==> src/rtl/neural_unit_sequencer.sv <==
// neural_unit_sequencer
// Control sequencer for one four-input neural unit. It accepts a job, writes
// four weights into the unit's weight bank (one per cycle), pulses the sum
// trigger, waits for the unit's layer_done, and returns the captured output
// through a valid/ready result port.
//
// Optional feature: define NU_SEQ_TIMEOUT_EN to add a WAIT-state watchdog
// that completes the job with res_data=0 and res_timeout=1 once the counter
// reaches TIMEOUT_CYCLES with no layer_done.
//
// Ports:
//   clk, rst_n        clock, asynchronous active-low reset
//   start_*           job request (valid/ready), packed weights, skip-load
//                     flag, layer select
//   nu_*              weight bank write pins, sum trigger, layer select,
//                     unit result and done inputs
//   res_*             result port (valid/ready), data and timeout flag
//   busy              high in every state except IDLE
module neural_unit_sequencer #(
  parameter int unsigned WEIGHT_W       = 8,
  parameter int unsigned DATA_W         = 32,
  parameter int unsigned TIMEOUT_CYCLES = 255
) (
  input  logic                  clk,
  input  logic                  rst_n,
  input  logic                  start_valid,
  output logic                  start_ready,
  input  logic [4*WEIGHT_W-1:0] start_weights,
  input  logic                  start_skip_load,
  input  logic                  start_layer_sel,
  output logic [WEIGHT_W-1:0]   nu_weight,
  output logic [1:0]            nu_address,
  output logic                  nu_write,
  output logic                  nu_sum_trigger,
  output logic                  nu_layer_sel,
  input  logic [DATA_W-1:0]     nu_layer_out,
  input  logic                  nu_layer_done,
  output logic                  res_valid,
  input  logic                  res_ready,
  output logic [DATA_W-1:0]     res_data,
  output logic                  res_timeout,
  output logic                  busy
);

  localparam int unsigned NUM_W  = 4;
  localparam int unsigned BANK_W = NUM_W * WEIGHT_W;

  localparam logic [2:0] S_IDLE    = 3'd0;
  localparam logic [2:0] S_LOAD    = 3'd1;
  localparam logic [2:0] S_SETTLE  = 3'd2;
  localparam logic [2:0] S_TRIGGER = 3'd3;
  localparam logic [2:0] S_WAIT    = 3'd4;
  localparam logic [2:0] S_RESULT  = 3'd5;

  logic [2:0]          state_q, state_d;
  logic [1:0]          cnt_q, cnt_d;
  logic [BANK_W-1:0]   weights_q, weights_d;
  logic                loaded_q, loaded_d;
  logic                start_ready_q, start_ready_d;
  logic                busy_q, busy_d;
  logic [WEIGHT_W-1:0] nu_weight_q, nu_weight_d;
  logic [1:0]          nu_address_q, nu_address_d;
  logic                nu_write_q, nu_write_d;
  logic                nu_sum_trigger_q, nu_sum_trigger_d;
  logic                nu_layer_sel_q, nu_layer_sel_d;
  logic                res_valid_q, res_valid_d;
  logic [DATA_W-1:0]   res_data_q, res_data_d;
  logic                res_timeout_q, res_timeout_d;

`ifdef NU_SEQ_TIMEOUT_EN
  localparam int unsigned CNT_W = $clog2(TIMEOUT_CYCLES + 1);
  logic [CNT_W-1:0] wait_cnt_q, wait_cnt_d;
`endif

  // Select weight idx out of the packed bank.
  function automatic logic [WEIGHT_W-1:0] pick_weight(input logic [BANK_W-1:0] bank,
                                                       input logic [1:0]        idx);
    pick_weight = bank[idx*WEIGHT_W +: WEIGHT_W];
  endfunction

  // Next-state logic; unit pins are decoded from the next state so they are
  // registered yet line up with the state they belong to.
  always_comb begin
    state_d        = state_q;
    cnt_d          = cnt_q;
    weights_d      = weights_q;
    loaded_d       = loaded_q;
    nu_layer_sel_d = nu_layer_sel_q;
    res_valid_d    = res_valid_q;
    res_data_d     = res_data_q;
    res_timeout_d  = res_timeout_q;
`ifdef NU_SEQ_TIMEOUT_EN
    wait_cnt_d     = wait_cnt_q;
`endif

    case (state_q)
      S_IDLE: begin
        if (start_valid) begin
          weights_d      = start_weights;
          nu_layer_sel_d = start_layer_sel;
          cnt_d          = 2'd0;
          // A skip request is honoured only when the bank holds known weights.
          if (start_skip_load && loaded_q) state_d = S_SETTLE;
          else                             state_d = S_LOAD;
        end
      end
      S_LOAD: begin
        if (cnt_q == 2'd3) begin
          state_d  = S_SETTLE;
          loaded_d = 1'b1;
        end else begin
          cnt_d = cnt_q + 2'd1;
        end
      end
      S_SETTLE: begin
        state_d = S_TRIGGER;
      end
      S_TRIGGER: begin
        state_d = S_WAIT;
`ifdef NU_SEQ_TIMEOUT_EN
        wait_cnt_d = '0;
`endif
      end
      S_WAIT: begin
        if (nu_layer_done) begin
          res_data_d    = nu_layer_out;
          res_timeout_d = 1'b0;
          res_valid_d   = 1'b1;
          state_d       = S_RESULT;
        end
`ifdef NU_SEQ_TIMEOUT_EN
        else if (wait_cnt_q == CNT_W'(TIMEOUT_CYCLES)) begin
          res_data_d    = '0;
          res_timeout_d = 1'b1;
          res_valid_d   = 1'b1;
          state_d       = S_RESULT;
        end else begin
          wait_cnt_d = wait_cnt_q + CNT_W'(1);
        end
`endif
      end
      S_RESULT: begin
        if (res_ready) begin
          res_valid_d = 1'b0;
          state_d     = S_IDLE;
        end
      end
      default: begin
        state_d = S_IDLE;
      end
    endcase

    nu_write_d       = (state_d == S_LOAD);
    nu_address_d     = nu_write_d ? cnt_d : 2'd0;
    nu_weight_d      = nu_write_d ? pick_weight(weights_d, cnt_d) : '0;
    nu_sum_trigger_d = (state_d == S_TRIGGER);
    start_ready_d    = (state_d == S_IDLE);
    busy_d           = (state_d != S_IDLE);
  end

  // State and output registers.
  always_ff @(posedge clk or negedge rst_n) begin
    if (!rst_n) begin
      state_q          <= S_IDLE;
      cnt_q            <= 2'd0;
      weights_q        <= '0;
      loaded_q         <= 1'b0;
      start_ready_q    <= 1'b1;
      busy_q           <= 1'b0;
      nu_weight_q      <= '0;
      nu_address_q     <= 2'd0;
      nu_write_q       <= 1'b0;
      nu_sum_trigger_q <= 1'b0;
      nu_layer_sel_q   <= 1'b0;
      res_valid_q      <= 1'b0;
      res_data_q       <= '0;
      res_timeout_q    <= 1'b0;
    end else begin
      state_q          <= state_d;
      cnt_q            <= cnt_d;
      weights_q        <= weights_d;
      loaded_q         <= loaded_d;
      start_ready_q    <= start_ready_d;
      busy_q           <= busy_d;
      nu_weight_q      <= nu_weight_d;
      nu_address_q     <= nu_address_d;
      nu_write_q       <= nu_write_d;
      nu_sum_trigger_q <= nu_sum_trigger_d;
      nu_layer_sel_q   <= nu_layer_sel_d;
      res_valid_q      <= res_valid_d;
      res_data_q       <= res_data_d;
      res_timeout_q    <= res_timeout_d;
    end
  end

`ifdef NU_SEQ_TIMEOUT_EN
  // Watchdog counter, only meaningful in WAIT.
  always_ff @(posedge clk or negedge rst_n) begin
    if (!rst_n) wait_cnt_q <= '0;
    else        wait_cnt_q <= wait_cnt_d;
  end
`endif

  assign start_ready    = start_ready_q;
  assign busy           = busy_q;
  assign nu_weight      = nu_weight_q;
  assign nu_address     = nu_address_q;
  assign nu_write       = nu_write_q;
  assign nu_sum_trigger = nu_sum_trigger_q;
  assign nu_layer_sel   = nu_layer_sel_q;
  assign res_valid      = res_valid_q;
  assign res_data       = res_data_q;
  assign res_timeout    = res_timeout_q;

endmodule

==> config.mk <==
export PLATFORM = ihp-sg13g2
export DESIGN_NAME = neural_unit_sequencer
export DESIGN_NICKNAME = d
export VERILOG_FILES = /design/src/rtl/neural_unit_sequencer.sv
export SDC_FILE = /design/constraint.sdc
export NUM_CORES = 1
export LEC_CHECK = 0
export BUFFER_PORTS_ARGS = -buffer_cell sg13g2_buf_2
export CAP_MARGIN = 15
export CELL_PAD_IN_SITES_DETAIL_PLACEMENT = 0
export CELL_PAD_IN_SITES_GLOBAL_PLACEMENT = 1
export CORE_MARGIN = 35
export CORE_UTILIZATION = 41
export CTS_CLUSTER_SIZE = 7
export DETAILED_ROUTE_END_ITERATION = 8
export MAX_ROUTING_LAYER = Metal4
export PLACE_DENSITY = 0.79
export SETUP_SLACK_MARGIN = 0.2
export SYNTH_ARGS = -nofsm -noshare
export SYNTH_HDL_FRONTEND = slang
export SYNTH_SLANG_ARGS = --single-unit
==> constraint.sdc <==
create_clock -name clk -period 1.5 [get_ports clk]
set_input_delay 0 -clock clk [delete_from_list [all_inputs] [get_ports clk]]
set_output_delay 0 -clock clk [all_outputs]
set_load 0.02 [all_outputs]
### Word-level counts from Yosys, hierarchy flattened

Cells that the tools add are included.

* register bits: 86
* bits of input ports: 71
* output and inout bits: 49
* logic and storage cells: 50

* $add $sub $neg: 1
* equal/unequal tests: 10
* shift-type cells: 1
* multiplexer cells: 16
* reductions and logical operators: 9

Operators by type and width (count)
* 2-to-1 mux 32 bit: 2
* variable part select 32 x 6 -> 8 bit: 1
* case mux 3 bit (6 select lines): 1
* 2-to-1 mux 3 bit: 4
* equality test 3 x 2 -> 1 bit (second input constant): 3
* 2-to-1 mux 2 bit: 4
* 2-to-1 mux 8 bit: 1
* equality test 3 x 1 -> 1 bit (second input constant): 2
* equality test 3 bit (second input constant): 2
* logical NOT 3 bit: 2
* AND reduction 2 bit: 3
* inequality test 2 bit (second input constant): 2
* case mux 2 bit (2 select lines): 1
* AND reduction 3 bit: 1
* nonzero test 3 bit: 1
* adder 2 x 1 -> 2 bit (second input constant): 1
* equality test 2 bit (second input constant): 1
* 2-to-1 mux 1 bit: 2
* case mux 1 bit (2 select lines): 1
* nonzero test 2 bit: 1
* logical AND 1 bit: 1

### Logic depth before layout (Yosys ltp)

Gate-level depths: netlist of run 1.

* word-level depth: 6
* mapped depth: 7
* depth with buffers taken out: 6

### Worst setup path after synthesis of run 1

Ideal clock, no wire load.

* path kind: register -> register
* start point: register state_q[1]
* end point: register nu_weight_q[6], in the netlist nu_weight[6]
* setup time: 119 ps
* arrival time: 1019 ps
* data required time: 1381 ps
* setup slack: 362 ps
* stages on the path, launching flop included: 6
* buffers on the path: 0
* period minus slack after synthesis: 1138 ps
* cell sequence: dfrbpq_1 > nor2_2 > mux2_2 > nor2_2 > mux2_1 > a21o_1

* cells in the longest elaborated chain, start to end: 4
* elaborated cells between the ends (all ways): 16
* those cells by class: eq/ne (6); shift (1); mux (8); reduce/logical (1)

Ends and longest elaborated chain
* start, declared: line 55 `logic [2:0] state_q, state_d;`
* start signal, assigned: line 179 `state_q <= state_d;`
* equality test 3 x 1 -> 1 bit (tied with other cells): line 96 `case (state_q)`
* case mux 2 bit (2 select lines) (tied with other cells): line 96
* variable part select 32 x 6 -> 8 bit / equality test 3 x 1 -> 1 bit (equally long branches): line 78, 153
* 2-to-1 mux 8 bit (*): line 155 `nu_weight_d = nu_write_d ? pick_weight(weights_d, cnt_d) : '0;`
* via nu_weight_d[6]: line 61 `logic [WEIGHT_W-1:0] nu_weight_q, nu_weight_d;`
* end signal, assigned: line 185 `nu_weight_q <= nu_weight_d;`
* end, declared: line 61

Mark *: on every way through the listed nets, which the timed path passes. The rest lies on a longest branch.
A chain may end at the register's enable or synchronous reset.

### Worst setup path in the final report of run 1

* start point: register state_q[0]
* end point: register res_valid_q, in the netlist res_valid

* cells in the longest elaborated chain, start to end: 3
* elaborated cells between the ends (all ways): 7
* those cells by class: eq/ne (4); mux (1); reduce/logical (2)

Ends and longest elaborated chain
* equality test 3 bit: line 96
* inequality test 2 bit (no line) / nonzero test 2 bit (equally long branches)
* AND reduction 3 bit (no line)
* end signal, assigned: line 190 `res_valid_q <= res_valid_d;`
* end, declared: line 66 `logic res_valid_q, res_valid_d;`

Parallel ways exist; a longest one is shown, timed or not.

==> results of run 1 <==
sequential cells by signal (all words and copies together), names as in the netlist:
name,cells
res_valid,1
nu_layer_sel,1
state_q,3
res_data,32
nu_weight,8
busy,1
cnt_q,2
nu_address,2
loaded_q,1
nu_sum_trigger,1
nu_write,1
weights_q,25
start_ready,1
routing by layer:
layer   global-route usage  wire, um
Metal5                   -         0
Metal4                   0       163
Metal3               0.100      8120
Metal2               0.121      7380
worst max path at each step:
| stage | start | endpoint |
|---|---|---|
| after detailed placement | state_q[2] | res_data[29] |
| final | state_q[0] | res_valid |
| after CTS | state_q[2] | res_data[29] |
| after global routing | state_q[0] | res_valid |
| after global placement | state_q[2] | res_data[30] |
| after floorplan | state_q[1] | nu_weight[6] |
per-stage QoR:
| step | cells | power [mW] | cell area (um^2) | hold WS (ns) |
|---|---|---|---|---|
| after floorplan | 266 | 6.26 | 6210 | 0.0970 |
| after global placement | 406 | 7.09 | 7320 | 0.190 |
| after detailed placement | 406 | 7.14 | 7320 | 0.190 |
| after CTS | 491 | 8.60 | 8810 | 0.000383 |
| after global routing | 496 | 9.01 | 8860 | 0.0219 |
| final | 496 | 8.60 | 8860 | 0.0220 |
cell families (layout without fill, tap and decap cells):
kind of cell    after synthesis  count (layout)
flops                        79              79
buf+inv                      30             260
other cells                   1               1
mux                          60              60
simple gates                 72              72
xor+xnor                      1               1
compound gates               23              23
layout by cell type (no fill, tap or decap), types with 7 or more instances in the layout:
cell type             Yosys  routed
sg13g2_buf_1              4      35
sg13g2_buf_2              3     124
sg13g2_buf_8              8      16
sg13g2_dfrbpq_1          79      79
sg13g2_dlygate4sd3_1      0      67
sg13g2_inv_1             14      14
sg13g2_mux2_1            58      58
sg13g2_nand2_1           13      13
sg13g2_nand3_1           18      18
sg13g2_nand4_1            7       7
sg13g2_nor3_1             9       9
sg13g2_o21ai_1           13      13
area by class of cell:
type,instances,share of cell area
inverter,15,0.0100
clock inverter,1,0.000615
clock buffer,17,0.0442
tie,1,0.000819
multi-input combinational,156,0.227
sequential,79,0.437
timing repair buffer,227,0.281
power groups by stage:
stage / sequential, mW / clock (mW) / combinational (mW)
after global placement: 4.56 / 0 / 2.53
final: 4.56 / 1.31 / 2.73
after global routing: 4.64 / 1.42 / 2.96
after detailed placement: 4.58 / 0 / 2.55
after floorplan: 4.80 / 0 / 1.46
after CTS: 4.56 / 1.35 / 2.69
critical path: stages, from the launching register on:
cell and delay [ns]:
sg13g2_dfrbpq_1 0.26, sg13g2_buf_1 0.20, sg13g2_inv_1 0.13, sg13g2_nor2_1 0.08, sg13g2_a21oi_1 0.04, sg13g2_dlygate4sd3_1 0.38
timing repair:
item / 4_1_cts / 5_1_grt
setup endpoints to repair: 0 / 26
setup buffers: 0 / 5
resized for setup: 0 / 4
hold buffers: 67 / 0
hold endpoints to repair: 67 / 0
==> summary by stage, run 1 <==
Synth
The compound-gate portion of the synthesized area is 0.0362. The simple logic cell fraction of the synthesized area is 0.108. Of the total synthesized cell area, the portion taken by XOR and XNOR cells is 0.00234. In this run the cell area of the synthesized design comes to 0.00621 mm^2. The area share of the leading cell type in the synthesized netlist is 0.623. The number of distinct library cells after synthesis is 30. The multiplexer area fraction after synthesis is 0.176. The post-synthesis register bit count is 79. In the synthesized netlist, the cells that appear most often are 79 x sg13g2_dfrbpq_1, 58 x sg13g2_mux2_1, 18 x sg13g2_nand3_1.

The main combinational cell family by area after synthesis is multiplexers. The number of warnings reported in the yosys synthesis log is 1. The largest total area in the synthesized netlist belongs to sg13g2_dfrbpq_1. Among all flip-flop cells after synthesis, the most frequent one is sg13g2_dfrbpq_1.

For this run, the register share of the synthesized area comes to 0.623. The most common cell in the synthesized netlist is sg13g2_dfrbpq_1. After synthesis, the cell types taking the most area are sg13g2_dfrbpq_1 62%, sg13g2_mux2_1 17%, sg13g2_buf_8 3.0%. Synthesis produced 266 cells. The mean instance size in the synthesized netlist is 23.4 um^2. The number of nets produced by synthesis is 337.

STA
For the pin with the worst max-slew slack, the measured transition is 0.300 ns. The worst path needs 1.21 ns of the cycle, external delays included. The worst-case setup margin in the final layout is 0.295 ns.

The total negative slack is 0 ns. The share of the clock period used by the worst path is 0.804. The final setup violation count is 0.

The upper clock frequency limit is 0.830 GHz. The final-report hold violation count came to 0. The max-slew headroom at the worst pin is 0.880. The worst-case clock skew is 0.00380 ns. Setup repair after global routing left no endpoint under its margin.

The number of max-slew violations in the final report is 0. The max-fanout violation count is 1.

Layout
Of the cells placed in the final design, the portion with a size suffix greater than 1 is 0.310. The final layout contains 568 nets. The count of antenna diodes in the layout is 0. The share of the core filled with cells is 0.615. The total area of multi-input combinational cells is 0.00201 mm^2.

The layout filler cell count is 673. Registers take 0.00387 mm^2. The area added between synthesis and finish is 42.5%.

Worst setup path
The type of the worst setup path is register to register. In this run the critical register-to-register path is captured at res_valid. The startpoint identified for the worst register-to-register timing path is state_q[0]. The worst setup path is captured at a register. Across all register-to-register paths, the minimum setup slack is 0.29 ns. The worst register-to-register path has a depth of 5. At the worst endpoint, the arrival time is 1.42 ns.

For the worst setup path, the data required time is 1.71 ns. STA classifies the critical path startpoint as a register. Along the worst path, the maximum fanout reaches 8.

Clocking
The clock tree root buffer cell is sg13g2_buf_4. Buffers inserted during clock tree synthesis total 17. At the later pin of the worst-skew pair, clock insertion delay measures 0.33 ns. In this run the deepest clock path goes through 2 buffers.

TritonCTS built the clock tree. The clock-pin slew on the worst setup and hold paths is 0.03 ns. Clock tree synthesis found a total of 79 sinks. The H-tree was split into 4 levels.

Placement
The estimated wirelength of the detail-placed design is 12,000 um. The number of buffer cells added on primary ports is 118. The worst setup slack before clock tree synthesis is 0.245 ns. The global placer's final weighted congestion is 0.748.

Power and ir drop
For this design the static power due to leakage is 431 nW. The proportion of power drawn by combinational gates is 0.317. Of the total power, the share spent switching nets is 0.258. The worst IR drop on VDD is 0.0157 V. The internal power of the cells totals 6.38 mW.

The areal power density over the cells is 971 mW/mm^2. The register share of total power is 0.531. The share of total power dissipated in the clock network is 0.152. The analysis attributes to net switching a power of 2.22 mW.

Min path
The capture endpoint of the worst hold path is nu_weight[3]. The min-delay analysis places its worst path in the category primary input to register. The worst hold path passes through 5 cells.

The worst hold path begins at start_weights[3].

Run status
The checks that failed: fanout limit. The flow ran to the end, but the final reports show violations.

Drt
The first-pass detailed-route iteration total is 4. The total number of vias is 2,753. The count of nets left with antenna violations after detail routing is 0. In the routed layout, each cell is associated on average with a via count of 5.55.

For this run, design rule violations remaining after detail routing come to 0. The starting DRC count in detailed routing is 85. The total wire length after detailed routing is 15,700 um. The final routed wire length divided by cell count is 31.6 um.

Die
The die outline area is 0.0373 mm^2. The count of boundary I/O pins is 120. The area inside the core boundary is 0.0144 mm^2. The number of core rows is 31. The width of the chip is 193 um. The flow inserted 0 tap cells.

The chip height is 193 um. The initial utilization of the core area, before any placement, comes to 0.432.

Global route
Entering global routing, the biggest net connects 17 pins. The initial antenna violation count is 0. Summed over all layers, the global routing overflow is 0. The via count of the first global-routing pass is 2,925.

The overall global routing resource usage is 0.0759. The first global-routing pass estimated 22,000 um of wire.

Flow run
Across the run, the number of max-cap violations was 0.
Power figures use the tool's default switching activity.
==> run 2: changes to the inputs <==
Settings changed: CORE_UTILIZATION 41 to 37, PLACE_DENSITY 0.79 to 0.75.
Clock period 1.5 ns to 1.1 ns, I/O delays scaled along.
==> summary by stage, run 2 (synthesis gave the netlist of run 1 again) <==
Worst setup path
The critical-path cell with the highest stage delay is sg13g2_mux2_2. The launching point of the worst reg2reg path is state_q[1]. The worst register-to-register path ends at nu_weight[3].

The critical path goes through nor2_2 > mux2_2 > nor2_2 > buf_8 > inv_8 > nand3_1 > nand4_1. The required time of the worst setup path is 1.29 ns (-0.42 ns). The setup slack on the worst flop-to-flop path is 0.06 ns (-0.23 ns).

The element type at the critical path start is a register. The depth of the worst register-to-register path is 7 (+2). The worst setup path is captured at a register. The endpoint arrival time on the critical path is 1.23 ns (-0.19 ns). The cell seen most often among critical-path stages is sg13g2_nor2_2. The critical path is of the register to register type. The peak fanout along the critical path is 8 (unchanged). The stage delay of the slowest cell on the critical path is 0.21 ns (-0.17 ns).

Drt
The wire length on Metal2 is 8150 um (+10%). The number of design rule violations left after detail routing came to 0 (unchanged). The total number of vias is 2,850 (+3.5%). The first-pass detailed-route iteration total was 4 (unchanged). The final routed wire length divided by cell count is 31.5 um (-0.33%). The starting DRC count in detailed routing is 84 (-1.2%). The detailed-routed wire length on Metal4 is 32 um (-80%).

The via-per-instance ratio was 5.40 (-2.8%). The detailed-routed wire length on Metal3 is 8430 um (+3.9%). The total wire length after detailed routing is 16,600 um (+6.1%). The count of nets left with antenna violations after detail routing is 0 (unchanged).

Die
The width of the chip is 200 um (+3.4%). The count of inserted tapcells was 0 (unchanged). The count of boundary I/O pins was 120 (unchanged). The effective utilization at floorplan is 0.386 (-0.0457). The area inside the core boundary is 0.0161 mm^2 (+12%). The die outline area is 0.0398 mm^2 (+6.8%).

The number of core rows is 33 (+6.5%). The chip height was 200 um (+3.4%).

Layout
The total area of multi-input combinational cells is 0.00202 mm^2 (+0.72%). The area occupied by registers is 0.00388 mm^2 (+0.23%). The fraction of final layout cells sized beyond drive strength 1 is 0.362 (+0.0513). In the layout the commonest cells are 126 x sg13g2_buf_2, 74 x sg13g2_dfrbpq_1, 63 x sg13g2_dlygate4sd3_1, 58 x sg13g2_mux2_1, 43 x sg13g2_buf_1. The number of nets in the layout is 586 (+3.2%). The layout filler cell count was 777 (+15%).

The library cell used most frequently in the layout, excluding fill and tap cells, is sg13g2_buf_2. The cell area after layout is 0.00972 mm^2 (+9.8%). The area added between synthesis and finish is 56.4%. The number of flip-flops in the largest register is 32 (unchanged). The count of antenna diodes in the layout is 0 (unchanged).

Global route
The first-pass GRT wire length is 23,600 um (+7.2%). The maximum number of pins on one net before global-route repair was 17 (unchanged). The initial antenna violation count is 0 (unchanged). The residual overflow from global routing came to 0 (unchanged).

The overall global routing resource usage is 0.0759 (about the same). The via count of the first global-routing pass is 3,126 (+6.9%).

Min path
In this run the worst hold path is classified as primary input to register. The origin of the worst min-delay path is start_weights[2]. The cell depth of the worst min-delay path is 5 (unchanged).

The capture endpoint of the worst hold path is nu_weight[2].

Power and ir drop
The areal power density over the cells is 1330 mW/mm^2 (+36%). The leakage power of the design is 502 nW (+16%). The worst IR drop on VDD came to 0.0178 V (+13%). The total power is 12.9 mW (+50%).

STA
The max-fanout violation count came to 1 (unchanged). The total negative slack is 0 ns (unchanged). The share of the clock period used by the worst path is 0.941 (+0.138). The worst-case clock skew is 0.00428 ns (+0.000478 ns). The final setup violation count was 0 (unchanged).

Setup repair after global routing could not meet its margin everywhere. The upper clock frequency limit is 0.966 GHz (+16%). The number of max-slew violations in the final report is 0 (unchanged). The max-slew headroom at the worst pin is 0.910 (+0.0298).

The final-report hold violation count is 0 (unchanged). The worst-case setup margin in the final layout is 0.0645 ns (-0.230 ns). The minimum clock period is 1.04 ns (-0.170 ns). The actual slew at the worst max-slew pin is 0.225 ns (-0.0748 ns).

Placement
The estimated wirelength of the detail-placed design is 12,200 um (+1.8%). The worst setup slack before clock tree synthesis is 0.0197 ns (-0.226 ns). The standard cell area after detailed placement came to 0.00754 mm^2 (+3.0%). The number of buffer cells added on primary ports is 118 (unchanged).

The global placer's final weighted congestion is 0.727 (-2.7%).

Clocking
TritonCTS built the clock tree. The maximum level of the CTS H-tree is 4 (unchanged). The CTS buffer count is 17 (unchanged). The clock tree root buffer cell is sg13g2_buf_4. The number of sinks handled by clock tree synthesis is 79 (unchanged). The insertion delay of the later-clocked pin in the worst-skew pair is 0.33 ns (about the same).

The maximum count of clock buffers along a single path is 2 (unchanged). The clock-pin slew on the worst setup and hold paths is 0.03 ns (about the same).

Run status
The checks that failed: fanout limit. The run finished, with violations left.

Flow run
The number of max-cap violations is 0 (unchanged).
[run 2: worst max path at each step]
stage	startpoint	to	slack, ns	depth (start not counted)
after global placement	cnt_q[0]	busy	0.04	6
after floorplan	state_q[1]	nu_weight[6]	-0.009	5
after CTS	state_q[1]	nu_weight[3]	0.05	7
final	state_q[1]	nu_weight[3]	0.06	7
after detailed placement	cnt_q[0]	start_ready	0.02	6
after global routing	state_q[1]	nu_weight[3]	-0.0005	7
[run 2: routing by layer]
| metal | part of all wire | GRT usage | vias up |
|---|---|---|---|
| Metal1 | - | - | 1504 |
| Metal2 | 0.49 | 0.122 | 1336 |
| Metal3 | 0.51 | 0.0998 | 10 |
| Metal4 | 0.0019 | 0 | 0 |
| Metal5 | 0 | - | - |
[run 2: repair_timing]
item,in CTS,in global routing
hold endpoints to repair,65,0
endpoints found under the setup margin,68,69
hold buffers,63,0
pin swaps,3,4
gates resized for setup,26,29
setup buffers,5,11
[run 2: power by group]
| group | switching, mW | internal, mW | total (mW) |
|---|---|---|---|
| sequential | 0.463 | 5.77 | 6.23 |
| combinational | 2.03 | 2.58 | 4.61 |
| clock | 0.796 | 1.24 | 2.04 |
| total | 3.29 | 9.59 | 12.9 |
[run 2: area by class of cell]
| class | instances | area share |
|---|---|---|
| timing repair buffer | 245 | 0.331 |
| inverter | 15 | 0.00989 |
| clock buffer | 31 | 0.0508 |
| clock inverter | 1 | 0.000560 |
| multi-input combinational | 156 | 0.208 |
| sequential | 79 | 0.399 |
| tie | 1 | 0.000747 |
[run 2: metrics by stage]
| step | utilization | instances | hold WS (ns) |
|---|---|---|---|
| finish | 0.604 | 528 | 0.0205 |
| global route | 0.604 | 528 | 0.0318 |
| CTS | 0.579 | 517 | 0.0131 |
| detailed placement | 0.468 | 417 | 0.190 |
| global placement | 0.468 | 417 | 0.189 |
| floorplan | - | 266 | 0.0970 |
[run 2: critical path: cells and delay by family, from the launching register on]
family,cells,cell delay [ns]
simple gates,4,0.34
mux,1,0.21
flops,1,0.20
buf+inv,2,0.15
